**src/rtl/mem_arb_pkg.sv**
```systemverilog
// Shared types and helpers for the RAM port-2 arbiter.
//  state_e  : arbiter FSM states
//  NREQ_MAX : largest supported requester count
//  clog2    : index width for a given requester count
package mem_arb_pkg;

  localparam int unsigned NREQ_MAX = 8;

  typedef enum logic {
    IDLE   = 1'b0,
    ACCESS = 1'b1
  } state_e;

  // Ceiling log2, used to size requester index fields.
  function automatic int unsigned clog2(input int unsigned n);
    int unsigned r;
    r = 0;
    while ((32'd1 << r) < n) r++;
    return r;
  endfunction

endpackage

```
**src/rtl/mem_port_arbiter_rr_pick.sv**
```systemverilog
// Combinational round-robin encoder for the RAM port-2 arbiter.
//  elig    in   NREQ  eligible requesters
//  rr_ptr  in   IW    highest-priority index for this pick
//  grant_c out  IW    winning index (valid when any_c)
//  any_c   out  1     at least one requester eligible
// Optional macro ARB_PRIO0_EN: requester 0 wins whenever it is eligible.
module rr_pick #(
  parameter int unsigned NREQ = 4,
  parameter int unsigned IW   = 2
) (
  input  logic [NREQ-1:0] elig,
  input  logic [IW-1:0]   rr_ptr,
  output logic [IW-1:0]   grant_c,
  output logic            any_c
);
  import mem_arb_pkg::*;

  int unsigned idx;
  logic        found;

  // Search upward from rr_ptr, wrapping at NREQ-1; first set bit wins.
  always_comb begin
    grant_c = '0;
    found   = 1'b0;
    idx     = 0;
    for (int unsigned i = 0; i < NREQ; i++) begin
      idx = (32'(rr_ptr) + i) % NREQ;
      if (!found && elig[idx[IW-1:0]]) begin
        found   = 1'b1;
        grant_c = IW'(idx);
      end
    end
`ifdef ARB_PRIO0_EN
    // Real-time requester 0 overrides the rotation.
    if (elig[0]) grant_c = '0;
`endif
  end

  assign any_c = |elig;

endmodule

```
**src/rtl/mem_port_arbiter.sv**
```systemverilog
// Shares RAM port 2 among NREQ requesters, one access at a time, round-robin.
// The RAM acts on negedge; this block presents address/data from posedge flops
// and captures read data on the following posedge.
//  clk, reset           clock, synchronous active-high reset
//  req/we/addr/wdata    per-requester request, direction, address, write data
//  ack                  one-cycle one-hot completion pulse
//  rdata                read data, valid in the ack cycle, held until next read
//  busy                 high while an access is in flight
//  mem_addr/din/wen     to RAM port 2; mem_dout from RAM port 2
// Optional macro ARB_PRIO0_EN: requester 0 has absolute priority (see rr_pick).
module mem_port_arbiter #(
  parameter int unsigned NREQ       = 4,
  parameter int unsigned DATA_WIDTH = 16,
  parameter int unsigned ADDR_WIDTH = 10
) (
  input  logic                       clk,
  input  logic                       reset,
  input  logic [NREQ-1:0]            req,
  input  logic [NREQ-1:0]            we,
  input  logic [NREQ*ADDR_WIDTH-1:0] addr,
  input  logic [NREQ*DATA_WIDTH-1:0] wdata,
  output logic [NREQ-1:0]            ack,
  output logic [DATA_WIDTH-1:0]      rdata,
  output logic                       busy,
  output logic [ADDR_WIDTH-1:0]      mem_addr,
  output logic [DATA_WIDTH-1:0]      mem_din,
  output logic                       mem_wen,
  input  logic [DATA_WIDTH-1:0]      mem_dout
);
  import mem_arb_pkg::*;

  localparam int unsigned IW = clog2(NREQ);

  state_e                state_q, state_d;
  logic [IW-1:0]         gnt_q, gnt_d;
  logic [IW-1:0]         rr_ptr_q, rr_ptr_d;
  logic [NREQ-1:0]       ack_q, ack_d;
  logic [DATA_WIDTH-1:0] rdata_q, rdata_d;
  logic                  busy_q, busy_d;
  logic [ADDR_WIDTH-1:0] mem_addr_q, mem_addr_d;
  logic [DATA_WIDTH-1:0] mem_din_q, mem_din_d;
  logic                  mem_wen_q, mem_wen_d;

  logic [NREQ-1:0]       elig_c;
  logic [IW-1:0]         pick_c;
  logic                  any_c;

  // A requester still holding req during its ack cycle must not be re-granted.
  assign elig_c = req & ~ack_q;

  rr_pick #(
    .NREQ (NREQ),
    .IW   (IW)
  ) u_rr_pick (
    .elig    (elig_c),
    .rr_ptr  (rr_ptr_q),
    .grant_c (pick_c),
    .any_c   (any_c)
  );

  // Next-state and registered-output logic.
  always_comb begin
    state_d    = state_q;
    gnt_d      = gnt_q;
    rr_ptr_d   = rr_ptr_q;
    ack_d      = '0;
    rdata_d    = rdata_q;
    busy_d     = busy_q;
    mem_addr_d = mem_addr_q;
    mem_din_d  = mem_din_q;
    mem_wen_d  = mem_wen_q;
    case (state_q)
      IDLE: begin
        if (any_c) begin
          gnt_d      = pick_c;
          mem_addr_d = addr[pick_c*ADDR_WIDTH +: ADDR_WIDTH];
          mem_din_d  = wdata[pick_c*DATA_WIDTH +: DATA_WIDTH];
          mem_wen_d  = we[pick_c];
          busy_d     = 1'b1;
          state_d    = ACCESS;
        end else begin
          mem_wen_d  = 1'b0;
        end
      end
      ACCESS: begin
        // RAM has acted on the intervening negedge; finish the access.
        if (!mem_wen_q) rdata_d = mem_dout;
        ack_d[gnt_q] = 1'b1;
        mem_wen_d    = 1'b0;
        busy_d       = 1'b0;
        rr_ptr_d     = (gnt_q == IW'(NREQ - 1)) ? '0 : gnt_q + 1'b1;
`ifdef ARB_PRIO0_EN
        // Priority grants to requester 0 leave the rotation untouched.
        if (gnt_q == '0) rr_ptr_d = rr_ptr_q;
`endif
        state_d      = IDLE;
      end
      default: state_d = IDLE;
    endcase
  end

  // State and output registers.
  always_ff @(posedge clk) begin
    if (reset) begin
      state_q    <= IDLE;
      gnt_q      <= '0;
      rr_ptr_q   <= '0;
      ack_q      <= '0;
      rdata_q    <= '0;
      busy_q     <= 1'b0;
      mem_addr_q <= '0;
      mem_din_q  <= '0;
      mem_wen_q  <= 1'b0;
    end else begin
      state_q    <= state_d;
      gnt_q      <= gnt_d;
      rr_ptr_q   <= rr_ptr_d;
      ack_q      <= ack_d;
      rdata_q    <= rdata_d;
      busy_q     <= busy_d;
      mem_addr_q <= mem_addr_d;
      mem_din_q  <= mem_din_d;
      mem_wen_q  <= mem_wen_d;
    end
  end

  assign ack      = ack_q;
  assign rdata    = rdata_q;
  assign busy     = busy_q;
  assign mem_addr = mem_addr_q;
  assign mem_din  = mem_din_q;
  assign mem_wen  = mem_wen_q;

endmodule

```
**config.mk**
```make
export PLATFORM = ihp-sg13g2
export DESIGN_NAME = mem_port_arbiter
export DESIGN_NICKNAME = d
export VERILOG_FILES = /design/src/rtl/mem_arb_pkg.sv /design/src/rtl/mem_port_arbiter_rr_pick.sv /design/src/rtl/mem_port_arbiter.sv
export SDC_FILE = /design/constraint.sdc
export NUM_CORES = 1
export LEC_CHECK = 0
export ABC_AREA = 1
export BUFFER_PORTS_ARGS = -buffer_cell sg13g2_buf_2
export CORE_MARGIN = 25
export CORE_UTILIZATION = 40
export DETAILED_ROUTE_END_ITERATION = 10
export PLACE_DENSITY = 0.68
export SETUP_SLACK_MARGIN = 0.3
export SYNTH_ARGS = -nofsm -noshare
export SYNTH_HDL_FRONTEND = slang
export SYNTH_SLANG_ARGS = --single-unit
```
**constraint.sdc**
```tcl
create_clock -name clk -period 3.7 [get_ports clk]
set_input_delay 0.74 -clock clk [delete_from_list [all_inputs] [get_ports clk]]
set_output_delay 0.74 -clock clk [all_outputs]
set_load 0.02 [all_outputs]
```
**ihp-sg13g2_excerpts/config.mk**
```make
# Some lines of ihp-sg13g2/config.mk
# A value set with ?= is a default, which the design's own settings replace.
export DONT_USE_CELLS += \
sg13g2_lgcp_1 \
sg13g2_sighold \
sg13g2_slgcp_1 \
sg13g2_dfrbp_2
export IO_PLACER_V ?= Metal2
export IO_PLACER_H ?= Metal3
export CORE_MARGIN ?= 17.5
export PLACE_DENSITY ?= 0.65
export MIN_ROUTING_LAYER    ?= Metal2
export MAX_ROUTING_LAYER    ?= Metal5
```
**ihp-sg13g2_excerpts/tech.lef**
```lef
# Some lines of ihp-sg13g2/lef/sg13g2_tech.lef
LAYER Metal2
  TYPE ROUTING ;
  DIRECTION VERTICAL ;
  PITCH 0.48 ;
  WIDTH 0.20 ;
END Metal2
LAYER Metal3
  TYPE ROUTING ;
  DIRECTION HORIZONTAL ;
  PITCH 0.42 ;
  WIDTH 0.20 ;
END Metal3
LAYER Metal4
  TYPE ROUTING ;
  DIRECTION VERTICAL ;
  PITCH 0.48 ;
  WIDTH 0.20 ;
END Metal4
LAYER Metal5
  TYPE ROUTING ;
  DIRECTION HORIZONTAL ;
  PITCH 0.42 ;
  WIDTH 0.20 ;
END Metal5
# Some lines of ihp-sg13g2/lef/sg13g2_stdcell.lef
SITE CoreSite
  CLASS CORE ;
  SIZE 0.48 BY 3.78 ;
END CoreSite
```
**ihp-sg13g2_excerpts/setRC.tcl**
```tcl
# Some lines of ihp-sg13g2/setRC.tcl
# Resistance in kohm and capacitance in pF, per um of wire. Final timing uses extracted values instead.
set_layer_rc -layer Metal2 -resistance 2.53519E-03 -capacitance 1.69121E-04
set_layer_rc -layer Metal3 -resistance 1.54329E-03 -capacitance 1.82832E-04
set_layer_rc -layer Metal4 -resistance 6.31424E-04 -capacitance 1.66454E-04
set_layer_rc -layer Metal5 -resistance 6.84051E-04 -capacitance 8.57431E-05
set_wire_rc -signal -resistance 2.07259E-03 -capacitance 1.73072E-04
set_wire_rc -clock -resistance 2.48603E-03 -capacitance 1.44812E-04
```
**ihp-sg13g2_excerpts/cells.lib**
```liberty
/* Excerpt of the cell library that the flow read, with its values unchanged. Cells: for some kinds
   of gate, the type with the most instances after synthesis of run 1. It also covers part of the
   worst setup path after layout of run 1. Some of that path's arcs have their delay table, with
   only the index points near the path's slews and loads. The other tables are samples, cut to their
   first index points. Everything else is left out. */
/* ihp-sg13g2/lib/sg13g2_stdcell_typ_1p20V_25C.lib */
library (sg13g2_stdcell_typ_1p20V_25C) {
  delay_model : table_lookup;
  capacitive_load_unit (1,pf);
  leakage_power_unit : "1pW";
  time_unit : "1ns";
  voltage_unit : "1V";
  input_threshold_pct_fall : 50;
  input_threshold_pct_rise : 50;
  nom_temperature : 25;
  nom_voltage : 1.2;
  output_threshold_pct_fall : 50;
  output_threshold_pct_rise : 50;
  slew_lower_threshold_pct_fall : 20;
  slew_lower_threshold_pct_rise : 20;
  slew_upper_threshold_pct_fall : 80;
  slew_upper_threshold_pct_rise : 80;
  operating_conditions (sg13g2_stdcell_typ_1p20V_25C) {
    process : 1;
    temperature : 25;
    voltage : 1.2;
  }
  power_lut_template (POWER_7x7ds1) {
    variable_1 : input_transition_time;
    variable_2 : total_output_net_capacitance;
  }
  lu_table_template (TIMING_DELAY_7x7ds1) {
    variable_1 : input_net_transition;
    variable_2 : total_output_net_capacitance;
  }
  power_lut_template (passive_POWER_7x1ds1) {
    variable_1 : input_transition_time;
  }
  cell (sg13g2_a21oi_1) {
    area : 9.072;
    cell_leakage_power : 114.477;
    pin (Y) {
      direction : "output";
      function : "!((A1*A2)+B1)";
    }
    pin (A1) {
      direction : "input";
      capacitance : 0.00301392;
    }
    pin (A2) {
      direction : "input";
      capacitance : 0.00304949;
    }
    pin (B1) {
      direction : "input";
      capacitance : 0.00287829;
    }
  }
  cell (sg13g2_buf_1) {
    area : 7.2576;
    pin (X) {
      direction : "output";
      function : "A";
      timing () {
        related_pin : "A";
        timing_sense : positive_unate;
        timing_type : combinational;
        cell_rise (TIMING_DELAY_7x7ds1) {
          index_1 ("0.0966, 0.174");
          index_2 ("0.0234, 0.039");
          values ( \
            "0.149228, 0.192875", \
            "0.170779, 0.214343" \
          );
        }
      }
    }
    pin (A) {
      direction : "input";
      capacitance : 0.00226339;
    }
  }
  cell (sg13g2_dfrbpq_1) {
    area : 48.9888;
    cell_leakage_power : 510.516;
    pin (Q) {
      direction : "output";
      function : "IQ";
    }
    pin (CLK) {
      direction : "input";
      capacitance : 0.00276968;
      internal_power () {
        rise_power (passive_POWER_7x1ds1) {
          index_1 ("0.0186, 0.0966, 0.174");
          values ( \
            "0.0110468, 0.0106605, 0.0106869" \
          );
        }
      }
    }
    pin (D) {
      direction : "input";
      capacitance : 0.00141962;
    }
    pin (RESET_B) {
      direction : "input";
      capacitance : 0.00508666;
    }
    ff (IQ,IQN) {
      clear : "RESET_B'";
      clocked_on : "CLK";
      next_state : "D";
    }
  }
  cell (sg13g2_inv_1) {
    area : 5.4432;
    cell_leakage_power : 63.0032;
    pin (Y) {
      direction : "output";
      function : "!(A)";
      timing () {
        related_pin : "A";
        timing_sense : negative_unate;
        timing_type : combinational;
        cell_fall (TIMING_DELAY_7x7ds1) {
          index_1 ("0.0186, 0.0966");
          index_2 ("0.001, 0.0234");
          values ( \
            "0.0198838, 0.0721482", \
            "0.0396842, 0.11785" \
          );
        }
      }
    }
    pin (A) {
      direction : "input";
      capacitance : 0.00286745;
    }
  }
  cell (sg13g2_nand2_1) {
    area : 7.2576;
    cell_leakage_power : 81.2456;
    pin (Y) {
      direction : "output";
      function : "!(A*B)";
      timing () {
        related_pin : "A";
        timing_sense : negative_unate;
        timing_type : combinational;
        cell_fall (TIMING_DELAY_7x7ds1) {
          index_1 ("0.0186, 0.0966");
          index_2 ("0.001, 0.0234, 0.039");
          values ( \
            "0.0301493, 0.124142, 0.187883", \
            "0.0529312, 0.165599, 0.230177" \
          );
        }
      }
      internal_power () {
        related_pin : "B";
        rise_power (POWER_7x7ds1) {
          index_1 ("0.0186, 0.0966, 0.174");
          index_2 ("0.001, 0.0234");
          values ( \
            "0.00191815, 0.00206323", \
            "0.00176814, 0.00192937", \
            "0.00188254, 0.00186873" \
          );
        }
      }
    }
    pin (A) {
      direction : "input";
      capacitance : 0.00288593;
    }
    pin (B) {
      direction : "input";
      capacitance : 0.00297812;
    }
  }
  cell (sg13g2_nor2_1) {
    area : 7.2576;
    pin (Y) {
      direction : "output";
      function : "!(A+B)";
      timing () {
        related_pin : "B";
        timing_sense : negative_unate;
        timing_type : combinational;
        cell_rise (TIMING_DELAY_7x7ds1) {
          index_1 ("0.0186, 0.0966");
          index_2 ("0.001, 0.0234, 0.039");
          values ( \
            "0.0354437, 0.167884, 0.257977", \
            "0.0583183, 0.203188, 0.293381" \
          );
        }
      }
    }
    pin (A) {
      direction : "input";
      capacitance : 0.00304068;
    }
    pin (B) {
      direction : "input";
      capacitance : 0.00291906;
    }
  }
}
```
# == Word-level counts from Yosys, hierarchy flattened ==
# Index checks and enable logic that the tools add are counted.
# W data, S select, Z words.
# op_classes
n_addsub,4
multipliers,1
order_cmp,7
n_eq_ne,2
shift,2
muxes,26
n_bitwise,4
n_reduce_logical,11
# op_table
operator,count
$shiftx A64 B7 Y16,1
$shiftx A40 B7 Y10,1
$lt A2 B3 Y1 const B,6
$mux W1,12
$bmux W1 S2,5
$mux W2,5
$pmux W1 S2,3
$mul A2 B3 Y5 const B,1
$add A2 B1 Y2 const B,2
$add A2 B2 Y2 const B,2
$and A4 B4 Y4,1
$logic_and A1 B1 Y1,4
$not A4 Y4,1
$reduce_and A2 Y1,2
$reduce_or A4 Y1,1
$logic_not A1 Y1,3
$demux W1 S2,1
$eq A2 B2 Y1 const B,1
$ge A2 B1 Y1 const B,1
$ne A2 B2 Y1 const B,1
$not A1 Y1,2
$reduce_or A2 Y1,1
# totals
register_bits,53
input_bits,130
output_inout_bits,48

# == Logic depth before layout (Yosys ltp) ==
# Gate-level depths: netlist of run 1.
# depth
ltp_word,18
ltp_mapped,19
depth_no_buf,16

# == By module ==
# Synthesis of run 1 repeated with hierarchy kept, for this count alone.
# unflattened
cells_unflattened,492
hier_area_um2,6484.6
# by_module_without_submodules
mod,instances,cells_per_inst,area_each_um2,seq_area_each_um2
mem_port_arbiter,1,435,5936.7,2596.4
rr_pick,1,57,547.9,0.0

# == Worst setup path before layout of run 1 ==
# No wires, ideal clock.
# synth_timing
path_kind,input to register
start,in req[0]
end,reg mem_addr_q[1] (netlist: mem_addr[1])
setup_ns,0.118
arrival_ns,1.768
required_ns,3.582
path_slack_ns,1.814
stages,16
cell_sequence,inv_1 nor2_1 nand2_1 nand2_1 nor2_1 inv_1 nand3_1 nand2_2 buf_8 nand2_2 buf_8 buf_8 buf_8 o21ai_1 nand3_1 nand2_1
# synth_via
elab_chain_len,15
elab_cells_between_ends,26
cone_classes,mul (1); shift (1); mux (15); bitwise (1); reduce/logical (8)
# synth_lines
item,line,rtl
start: declaration,mem_port_arbiter.sv:18,"input logic [NREQ-1:0] req,"
$and A4 B4 Y4 *,mem_port_arbiter.sv:49,assign elig_c = req & ~ack_q;
$bmux W1 S2,mem_port_arbiter_rr_pick.sv:28,if (!found && elig[idx[IW-1:0]]) begin
$mux W1 (implied by the code),mem_port_arbiter_rr_pick.sv:28,
$mux W1,mem_port_arbiter_rr_pick.sv:28,
$logic_not A1 Y1,mem_port_arbiter_rr_pick.sv:28,
$logic_and A1 B1 Y1,mem_port_arbiter_rr_pick.sv:28,
$mux W1,mem_port_arbiter_rr_pick.sv:28,
$logic_not A1 Y1,mem_port_arbiter_rr_pick.sv:28,
$logic_and A1 B1 Y1,mem_port_arbiter_rr_pick.sv:28,
$mux W1,mem_port_arbiter_rr_pick.sv:28,
$logic_not A1 Y1,mem_port_arbiter_rr_pick.sv:28,
$logic_and A1 B1 Y1,mem_port_arbiter_rr_pick.sv:28,
$mux W2,mem_port_arbiter_rr_pick.sv:28,
$mul A2 B3 Y5,mem_port_arbiter.sv:76,mem_addr_d = addr[pick_c*ADDR_WIDTH +: ADDR_WIDTH];
$shiftx A40 B7 Y10,mem_port_arbiter.sv:76,
end signal: assignment,mem_port_arbiter.sv:121,mem_addr_q <= mem_addr_d;
end: declaration,mem_port_arbiter.sv:40,"logic [ADDR_WIDTH-1:0] mem_addr_q, mem_addr_d;"
# Mark *: on every way between the ends. The rest lies on a longest branch, timed or not. The select of a mux whose other input is x is not followed.
# A chain may end at the register's enable or synchronous reset.

# == Final worst setup path of run 1 ==
# layout_timing
start,in req[0]
end,reg mem_addr_q[4] (netlist: mem_addr[4])
# The elaborated chain is that of the path after synthesis.

# == Use of the excerpt's cells after synthesis of run 1 ==
# synth_cell_usage
lib_cell,count,area_um2
nand2_1,150,1088.6
inv_1,66,359.3
dfrbpq_1,53,2596.4
a21oi_1,36,326.6
nor2_1,25,181.4
buf_1,11,79.8
other types (18),192,1941.4
all cells,533,6573.5

# == Worst setup path after layout of run 1, arc by arc ==
# Extracted parasitics: loads include the wires, and delays are computed at the effective capacitance, not at the whole load.
# layout_path_start
path_kind,input to register
input_arrival_ns,0.7400
# layout_arcs
lib_cell,arc,edge_in_out,input_wire_delay_ns,in_slew_ns,load_pF,cell_delay_ns
buf_2,A -> X,rise -> rise,0.0001,0.0001,0.0121,0.0641
inv_1,A -> Y,rise -> fall,0.0001,0.0345,0.0044,0.0326
nor2_1,B -> Y,fall -> rise,0.0000,0.0222,0.0086,0.0817
nand2_1,A -> Y,rise -> fall,0.0001,0.0882,0.0072,0.0812
nand2_1,A -> Y,fall -> rise,0.0000,0.0620,0.0093,0.0627
nor2_1,B -> Y,rise -> fall,0.0001,0.0633,0.0128,0.0689
inv_1,A -> Y,fall -> rise,0.0002,0.0552,0.0037,0.0388
nand3_1,C -> Y,rise -> fall,0.0000,0.0300,0.0132,0.1348
nand2_2,A -> Y,fall -> rise,0.0002,0.1304,0.0385,0.1252
buf_1,A -> X,rise -> rise,0.0006,0.1090,0.0274,0.1638
buf_1,A -> X,rise -> rise,0.0004,0.1181,0.0294,0.1717
buf_1,A -> X,rise -> rise,0.0005,0.1258,0.0242,0.1594
buf_1,A -> X,rise -> rise,0.0005,0.1053,0.0358,0.1860
nand3_1,C -> Y,rise -> fall,0.0004,0.1517,0.0044,0.1172
nand2_1,B -> Y,fall -> rise,0.0000,0.0794,0.0035,0.0551
nand2_1,A -> Y,rise -> fall,0.0000,0.0392,0.0068,0.0620
nand2_1,A -> Y,fall -> rise,0.0001,0.0700,0.0054,0.0519
nand2_1,A -> Y,rise -> fall,0.0001,0.0435,0.0042,0.0516
nand2_1,A -> Y,fall -> rise,0.0000,0.0508,0.0018,0.0341
# layout_path_end
arrival_ns,2.4861
required_ns,3.8208
path_slack_ns,1.3347

==> run summary, run 1 <==
TritonCTS built the clock tree. In this run the mean area of a mapped cell was 12.3 um2. For the final routed database, the setup TNS stands at 0 ns. STA puts the critical path data arrival time at 2.49 ns.

Total of endpoints with negative setup slack in the final report: 0. The path class of the tightest hold or removal check is register to register. The initial core utilization was 41.3%; the layout cell share with drive strength beyond 1 was 25.2%.

The die covers 31800 um2. Detailed router's first-iteration violation count: 220. The final setup skew came out at 0.00373 ns. Post-CTS timing repair inserted 0 buffers for setup. The placed instances occupy a cell area of 8400 um2. The run gives 0.00471 V as the maximum ir drop on the vdd rail. The tools report the residual overflow from global routing as 0. The first detailed-routing pass ran for 4 iterations. The number of diodes added for antenna fixing was 0; the count of state elements after synthesis was 53. The total standard cell area after synthesis is 6570 um2.

The path with the worst hold slack has its endpoint at ack[0]$_SDFF_PP0_. Clock latency on the worst-skew pair: 0.23 ns. In this run the deepest clock path goes through 2 buffers.

After filler insertion, the fill cell instance count of the layout stands at 1004. Of all nets on the critical path, the largest fanout is 8. For the initial antenna violation count, the log shows 0. The worst setup path is launched from an input pin. The most area-hungry cell type in the Yosys netlist is sg13g2_dfrbpq_1. The global routing usage on Metal2 came out at 18.9%. The startpoint of the worst setup timing path is req[0]. The count of endpoints failing hold in the final timing report is 0. Metal2 is the most crowded layer. The source of the worst hold timing path was gnt_q[1]$_SDFFE_PP0P_.

The run gives 12.6% as the Metal3 layer usage reported by global route. Measured in cells, the most critical reg-to-reg path has a length of 15. The startpoint of the most critical register-to-register path was rr_ptr_q[0]$_SDFFE_PP0P_. The total detailed-routing wirelength is 18400 um, and the slew of the pin with the lowest slew margin is 0.372 ns.

The total number of tap cells is 0. The netlist uses 24 different library cells. The placeable core region was 15900 um2. Row generation in the floorplan step produced 33 rows.

The net count of the finished layout is 910. For the register-to-register setup slack, the log shows 1.57 ns. The run gives 9 as the maximum number of pins on one net before global-route repair.

Number of cells after detailed placement: 769. With fillers left out, the area of the finished cells amounts to 8550 um2. The detailed placement HPWL is 15900 um.

Cell leakage power: 490 nW. The die is 178 um wide. The first global-routing pass estimated 27200 um of wire. The worst setup path is captured at a register. In this run, post-CTS hold repair placed 0 buffers. The total via count in the routed design was 3941; the number of placed I/O pins was 178. The final critical path takes up 63.9% of the cycle.

From bottom edge to top edge, the die measures 178 um. Dividing total power by cell area gives a power density of 215 nW/um2. At the end of routability-driven placement, the weighted congestion stood at 0.598.

Sorting the synthesized cells by area gives the leading types as sg13g2_dfrbpq_1, sg13g2_nand2_1, sg13g2_nand3_1. The via count of the first global-routing pass is 4103. The endpoint identified for the worst register-to-register timing path is mem_addr[4]$_SDFFE_PP0P_. The number of pins with negative max-slew slack in the final report was 0. Of the post-synthesis cell area, the dominant cell type holds 39.5%. Setup repair after global routing left no endpoint under its margin. The total clock sinks is 53, and the post-route minimum period is 2.37 ns. Number of maximum-capacitance violations: 0.

For this run, global-route usage on Metal4 was measured as 0%. In this run, post-CTS repair resized a total of 0 instances. The number of instances in the synthesized netlist is 533.

Of the synthesized area, sequential elements account for 39.5%. The critical path in this run is classified as input pin to register. After detailed routing, the average wire length per cell comes to 23.5 um. Buffers inserted during clock tree synthesis total 9.

The number of max-fanout violations in the final report was 0; the worst hold path cell count was 1. The cell sitting at the root of the clock tree is a sg13g2_buf_4. The flow ran to the end, and the final reports show no timing, DRC or antenna violations. The number of antenna-violating nets in the routed design was 0. In the routed layout, each cell is associated on average with a via count of 5.05.

The H-tree generated during clock tree synthesis spans 3 levels. The relative max-transition margin is 85.2%. The clock slew seen by the registers of the worst setup and hold paths was 0.05 ns.

In the routed design, unresolved DRC markers number 0. Yosys synthesis warning count: 1. For the worst setup path, the data required time is 3.82 ns.

Global router's overall resource usage: 7.69%. Excluding fillers, the count of instances in the completed layout stands at 781. The quantity of I/O buffers inserted on ports is 177. Maximum frequency from static timing analysis: 423 MHz. The area growth from synthesis to layout is 30.0%.
==> routing by layer <==
layer	wire length (um)	up-vias
Metal5	0	-
Metal3	8250	55
Metal1	-	2149
Metal4	293	0
Metal2	9840	1737
==> worst max-delay path, cell delays in order <==
cell            delay (ns)
sg13g2_buf_2          0.06
sg13g2_inv_1          0.03
sg13g2_nor2_1         0.08
sg13g2_nand2_1        0.08
sg13g2_nand2_1        0.06
sg13g2_nor2_1         0.07
sg13g2_inv_1          0.04
sg13g2_nand3_1        0.13
sg13g2_nand2_2        0.13
sg13g2_buf_1          0.16
sg13g2_buf_1          0.17
sg13g2_buf_1          0.16
sg13g2_buf_1          0.19
sg13g2_nand3_1        0.12
sg13g2_nand2_1        0.06
sg13g2_nand2_1        0.06
sg13g2_nand2_1        0.05
sg13g2_nand2_1        0.05
sg13g2_nand2_1        0.03
==> cells in the mapped netlist <==
master / count
sg13g2_nor2_1: 25
sg13g2_tiehi: 1
sg13g2_nand2_1: 150
sg13g2_nor2_2: 3
sg13g2_nand2_2: 5
sg13g2_buf_8: 7
sg13g2_a22oi_1: 1
sg13g2_nand2b_1: 17
sg13g2_xnor2_1: 1
sg13g2_inv_4: 1
sg13g2_buf_2: 7
sg13g2_buf_4: 6
sg13g2_dfrbpq_1: 53
sg13g2_nand3_1: 81
sg13g2_nand2b_2: 1
sg13g2_o21ai_1: 30
sg13g2_nor2b_1: 25
sg13g2_buf_16: 1
sg13g2_buf_1: 11
sg13g2_inv_2: 1
sg13g2_nor3_1: 3
sg13g2_inv_1: 66
sg13g2_or3_1: 1
sg13g2_a21oi_1: 36
==> area by class of cell <==
cell class / count / area, um2 / share of cell area [%]
Timing Repair Buffer: 216 / 1890 / 22.1
Inverter: 68 / 377 / 4.42
Tie cell: 53 / 385 / 4.50
Sequential cell: 53 / 2600 / 30.4
Clock buffer: 9 / 131 / 1.53
Multi-Input combinational cell: 379 / 3150 / 36.9
Clock inverter: 3 / 16.3 / 0.191
==> registers in the layout, summed over array words and instances (netlist names) <==
register,cells
state_q,1
mem_wen,1
ack,4
busy,1
mem_addr,10
rdata,16
mem_din,16
gnt_q,2
rr_ptr_q,2
==> cells in the final DEF (no fill, tap or decap) <==
| cell | Yosys | routed |
|---|---|---|
| sg13g2_o21ai_1 | 30 | 30 |
| sg13g2_a21oi_1 | 36 | 36 |
| sg13g2_nor2_1 | 25 | 25 |
| sg13g2_a22oi_1 | 1 | 1 |
| sg13g2_inv_2 | 1 | 1 |
| sg13g2_tiehi | 1 | 53 |
| sg13g2_nand2b_1 | 17 | 17 |
| sg13g2_inv_1 | 66 | 69 |
| sg13g2_xnor2_1 | 1 | 1 |
| sg13g2_nand2_2 | 5 | 5 |
| sg13g2_dfrbpq_1 | 53 | 53 |
| sg13g2_nand3_1 | 81 | 81 |
| sg13g2_nand2b_2 | 1 | 1 |
| sg13g2_buf_1 | 11 | 39 |
| sg13g2_nor3_1 | 3 | 3 |
| sg13g2_nor2_2 | 3 | 3 |
| sg13g2_buf_2 | 7 | 177 |
| sg13g2_nand2_1 | 150 | 150 |
| sg13g2_inv_4 | 1 | 1 |
| sg13g2_or3_1 | 1 | 1 |
| sg13g2_buf_4 | 6 | 9 |
| sg13g2_nor2b_1 | 25 | 25 |
==> per-stage QoR <==
| step | hold WS (ns) | util (%) | total power, mW | setup WS [ns] |
|---|---|---|---|---|
| after floorplan | 0.259 | - | 1.44 | 1.81 |
| after global placement | 0.276 | 52.7 | 1.61 | 1.21 |
| after detailed placement | 0.273 | 52.7 | 1.63 | 1.13 |
| after CTS | 0.283 | 53.7 | 1.85 | 1.38 |
| after global routing | 0.317 | 53.7 | 1.96 | 1.16 |
| final | 0.283 | 53.7 | 1.84 | 1.33 |
==> where the power goes <==
part,switching (mW),total (mW),internal [mW]
Combinational,0.405,0.660,0.255
Sequential,0.0378,0.957,0.919
Clock,0.128,0.220,0.0923
Total,0.570,1.84,1.27
==> how the worst max path moves through the flow <==
stage | to | cells past startpoint
2_1_floorplan | mem_addr[1]$_SDFFE_PP0P_ | 16
3_3_place_gp | mem_din[13]$_SDFFE_PP0P_ | 19
3_5_place_dp | mem_addr[4]$_SDFFE_PP0P_ | 19
4_1_cts | mem_addr[4]$_SDFFE_PP0P_ | 19
5_1_grt | mem_addr[5]$_SDFFE_PP0P_ | 19
6_report | mem_addr[4]$_SDFFE_PP0P_ | 19
==> cells by family (layout without fill, tap and decap cells) <==
kind of cell / count (synthesis) / in the layout / synth area share [%]
AOI/OAI and AO/OA: 67 / 67 / 9.27
DFF: 53 / 53 / 39.5
xor gates and xnor gates: 1 / 1 / 0.221
and+or+nand+nor: 311 / 311 / 38.4
buffers and inverters: 100 / 296 / 12.4
other: 1 / 53 / 0.110
Note: power is estimated with default switching activity, not from simulation.
==> run 2: changes to the inputs <==
clock period = 2.3 ns   (was 3.7 ns; I/O delays follow)
==> run 2 against run 1 <==
  * Count of clock-buffer cells in the layout did not move
  * Hold slack improved by 0.0060 ns
  * Clock power rose by 59%
  * Cell count rose by 0.51%
  * Register-to-register slack got worse by 1.1 ns
==> run summary, run 2 (synthesis gave the netlist of run 1 again) <==
After detailed routing, the number of remaining DRC violations is 0. The tightest min-delay check is of the register to register type. The initial antenna violation count is 0, and the peak fanout along the critical path is 8. For the count of endpoints failing hold in the final timing report, the log shows 0. The share of the clock period used by the worst path after layout is 78.5%.

The clock latency on the worst-skew pair was 0.23 ns. Kind of end point of the critical path: a register. The first TritonRoute pass finished after 4 iterations. For the number of placed I/O pins, the log shows 178. The global router's overall resource usage came out at 7.59%. For the final setup skew, the log shows 0.00543 ns. The family of cells with the greatest summed delay on the critical path is simple AND/OR/NAND/NOR gates.

Setup repair after global routing left no endpoint under its margin. Headroom to the max-slew limit came out at 89.2%. Across the placement rows, the number of tap cells is 0. The tools report the total detailed-routing wirelength as 18300 um. The type of the setup path with the least slack was register to register. The combined area of the multi-input logic cells is 3150 um2. The residual overflow from global routing came out at 0. The number of clock buffers added by TritonCTS is 9.

Hold timing on the final database bottoms out at a slack of 0.289 ns. The tree built by TritonCTS fans out to 53 sinks. Clock-pin slew was measured on the worst setup and hold paths at 0.05 ns. The congestion estimate from routability-driven global placement came to 0.579.

Cells fill 54.0% of the core in the end. For the pin with the worst max-slew slack, the measured transition is 0.271 ns. The tools report the maximum frequency from static timing analysis as 554 MHz. For this design, the CTS-stage hold fixing added 0 buffers. The number of gates resized after CTS was 0.

The placement row count was 33. Number of pins with negative max-slew slack in the final report: 0. The die is 178 um tall. The analysis attributes to cell leakage a power of 488 nW.

The tools report the number of maximum-capacitance violations as 0. The first global-routing pass estimated 26900 um of wire. Cells with a size suffix above 1 make up 25.5% of the layout. The signal on the critical path passes through inv_4 -> nand3_1 -> nand2_1 -> nor2_1 -> nand2_1 -> nand2_1 -> nand2_1 -> nand2_1 -> buf_1 -> buf_1 -> buf_1 -> nand3_1 -> nand3_1 -> nand2_1 -> nor2b_1 -> nor2_1. The worst register-to-register path begins at rr_ptr_q[0]$_SDFFE_PP0P_.

The quantity of I/O buffers inserted on ports was 177; the placeable core region was 15900 um2. The detailed placement HPWL came out at 15700 um. TritonCTS built the clock tree. The layout has 998 filler cells. After the first detailed-routing iteration, the DRC count stood at 194. The repair_antennas step left the layout with diodes totalling 0. The die is 178 um wide. Number of max-fanout violations in the final report: 0. Entering global routing, the biggest net connects 9 pins.

The logs give 0.00575 V for the maximum ir drop on the vdd rail and 31800 um2 for the full die area. Data on the critical path is required at its endpoint by 2.42 ns. The initial core utilization was 41.3%.

After detailed routing, the average wire length per cell comes to 23.3 um. The area taken by flip-flops and latches was 2600 um2; the post-route minimum period was 1.81 ns. Net count reported at finish: 914.

The run finished with clean final reports. The startpoint of the worst setup timing path is rr_ptr_q[0]$_SDFFE_PP0P_. The run gives 3 as the number of levels in the clock H-tree.

For the sum of negative setup slack, the log shows 0 ns. On the worst path, the slowest cell contributes a delay of 0.30 ns. The power density over the cells was 345 nW/um2.

The worst setup path is launched from a register. The cell type of the slowest stage on the worst timing path is sg13g2_dfrbpq_1. Relative to the synthesized area, the layout overhead comes to 30.7%. At the worst endpoint, the arrival time is 1.93 ns.

The via density per instance works out to 5.03. Together, buffers and inverters on the worst path number 4. In the layout the commonest cells are sg13g2_buf_2, sg13g2_nand2_1, sg13g2_nand3_1. The run gives 0 as the number of antenna-violating nets in the routed design. The most frequent standard cell in the layout excluding fill and tap cells was sg13g2_buf_2.

The logs give 4036 for the via count of the first global-routing pass and 0 for the total of endpoints with negative setup slack in the final report. For the number of buffers between clock root and the deepest sink, the log shows 2. The tree is rooted in a sg13g2_buf_4. Buffers added to address setup during post-CTS repair amount to 0. Source of the worst hold timing path: gnt_q[1]$_SDFFE_PP0P_. The cell with the most instances on the worst path is sg13g2_nand2_1. The final route contains 3948 vias.
==> run 2: changes by cell type in the layout (fill, tap and decap cells not counted) <==
cell and change:
sg13g2_buf_2 +2, sg13g2_buf_1 +1, sg13g2_buf_8 +1
==> run 2: path summary, 6_finish.rpt <==
| path | end | slack, ns | depth (start not counted) |
|---|---|---|---|
| min reg2reg | ack[0]$_SDFF_PP0_ | 0.29 | 1 |
| max reg2reg | mem_din[12]$_SDFFE_PP0P_ | 0.49 | 16 |
| max | mem_din[12]$_SDFFE_PP0P_ | 0.49 | 16 |
| min | ack[0]$_SDFF_PP0_ | 0.29 | 1 |
==> run 2: through the flow <==
stage	area [um2]	worst slack, ns	std cells	power (mW)
6_report	8590	0.494	785	2.97
5_1_grt	8590	0.305	785	3.17
4_1_cts	8590	0.471	785	3.00
3_5_place_dp	8440	0.270	773	2.64
3_3_place_gp	8440	0.339	773	2.62
2_1_floorplan	6950	0.694	585	2.32
==> run 2: layout make-up <==
type,count,area share [%]
clock inverters,3,0.190
multi-input cells,379,36.7
tie cells,53,4.48
repair buffers,220,22.5
inverters,68,4.39
clock buffers,9,1.52
flip-flops and latches,53,30.2
==> run 2: metal layers <==
layer | global-route usage [%] | vias to the layer above | wire, um
Metal5 | 0 | - | 0
Metal3 | 12.1 | 61 | 8230
Metal1 | - | 2161 | -
Metal2 | 19.0 | 1726 | 9740
Metal4 | 0 | 0 | 308
==> run 2: where the power goes <==
group | internal [mW] | total, mW | switching [mW]
Sequential | 1.48 | 1.54 | 0.0630
Clock | 0.149 | 0.350 | 0.201
Combinational | 0.425 | 1.07 | 0.650
Total | 2.05 | 2.97 | 0.913
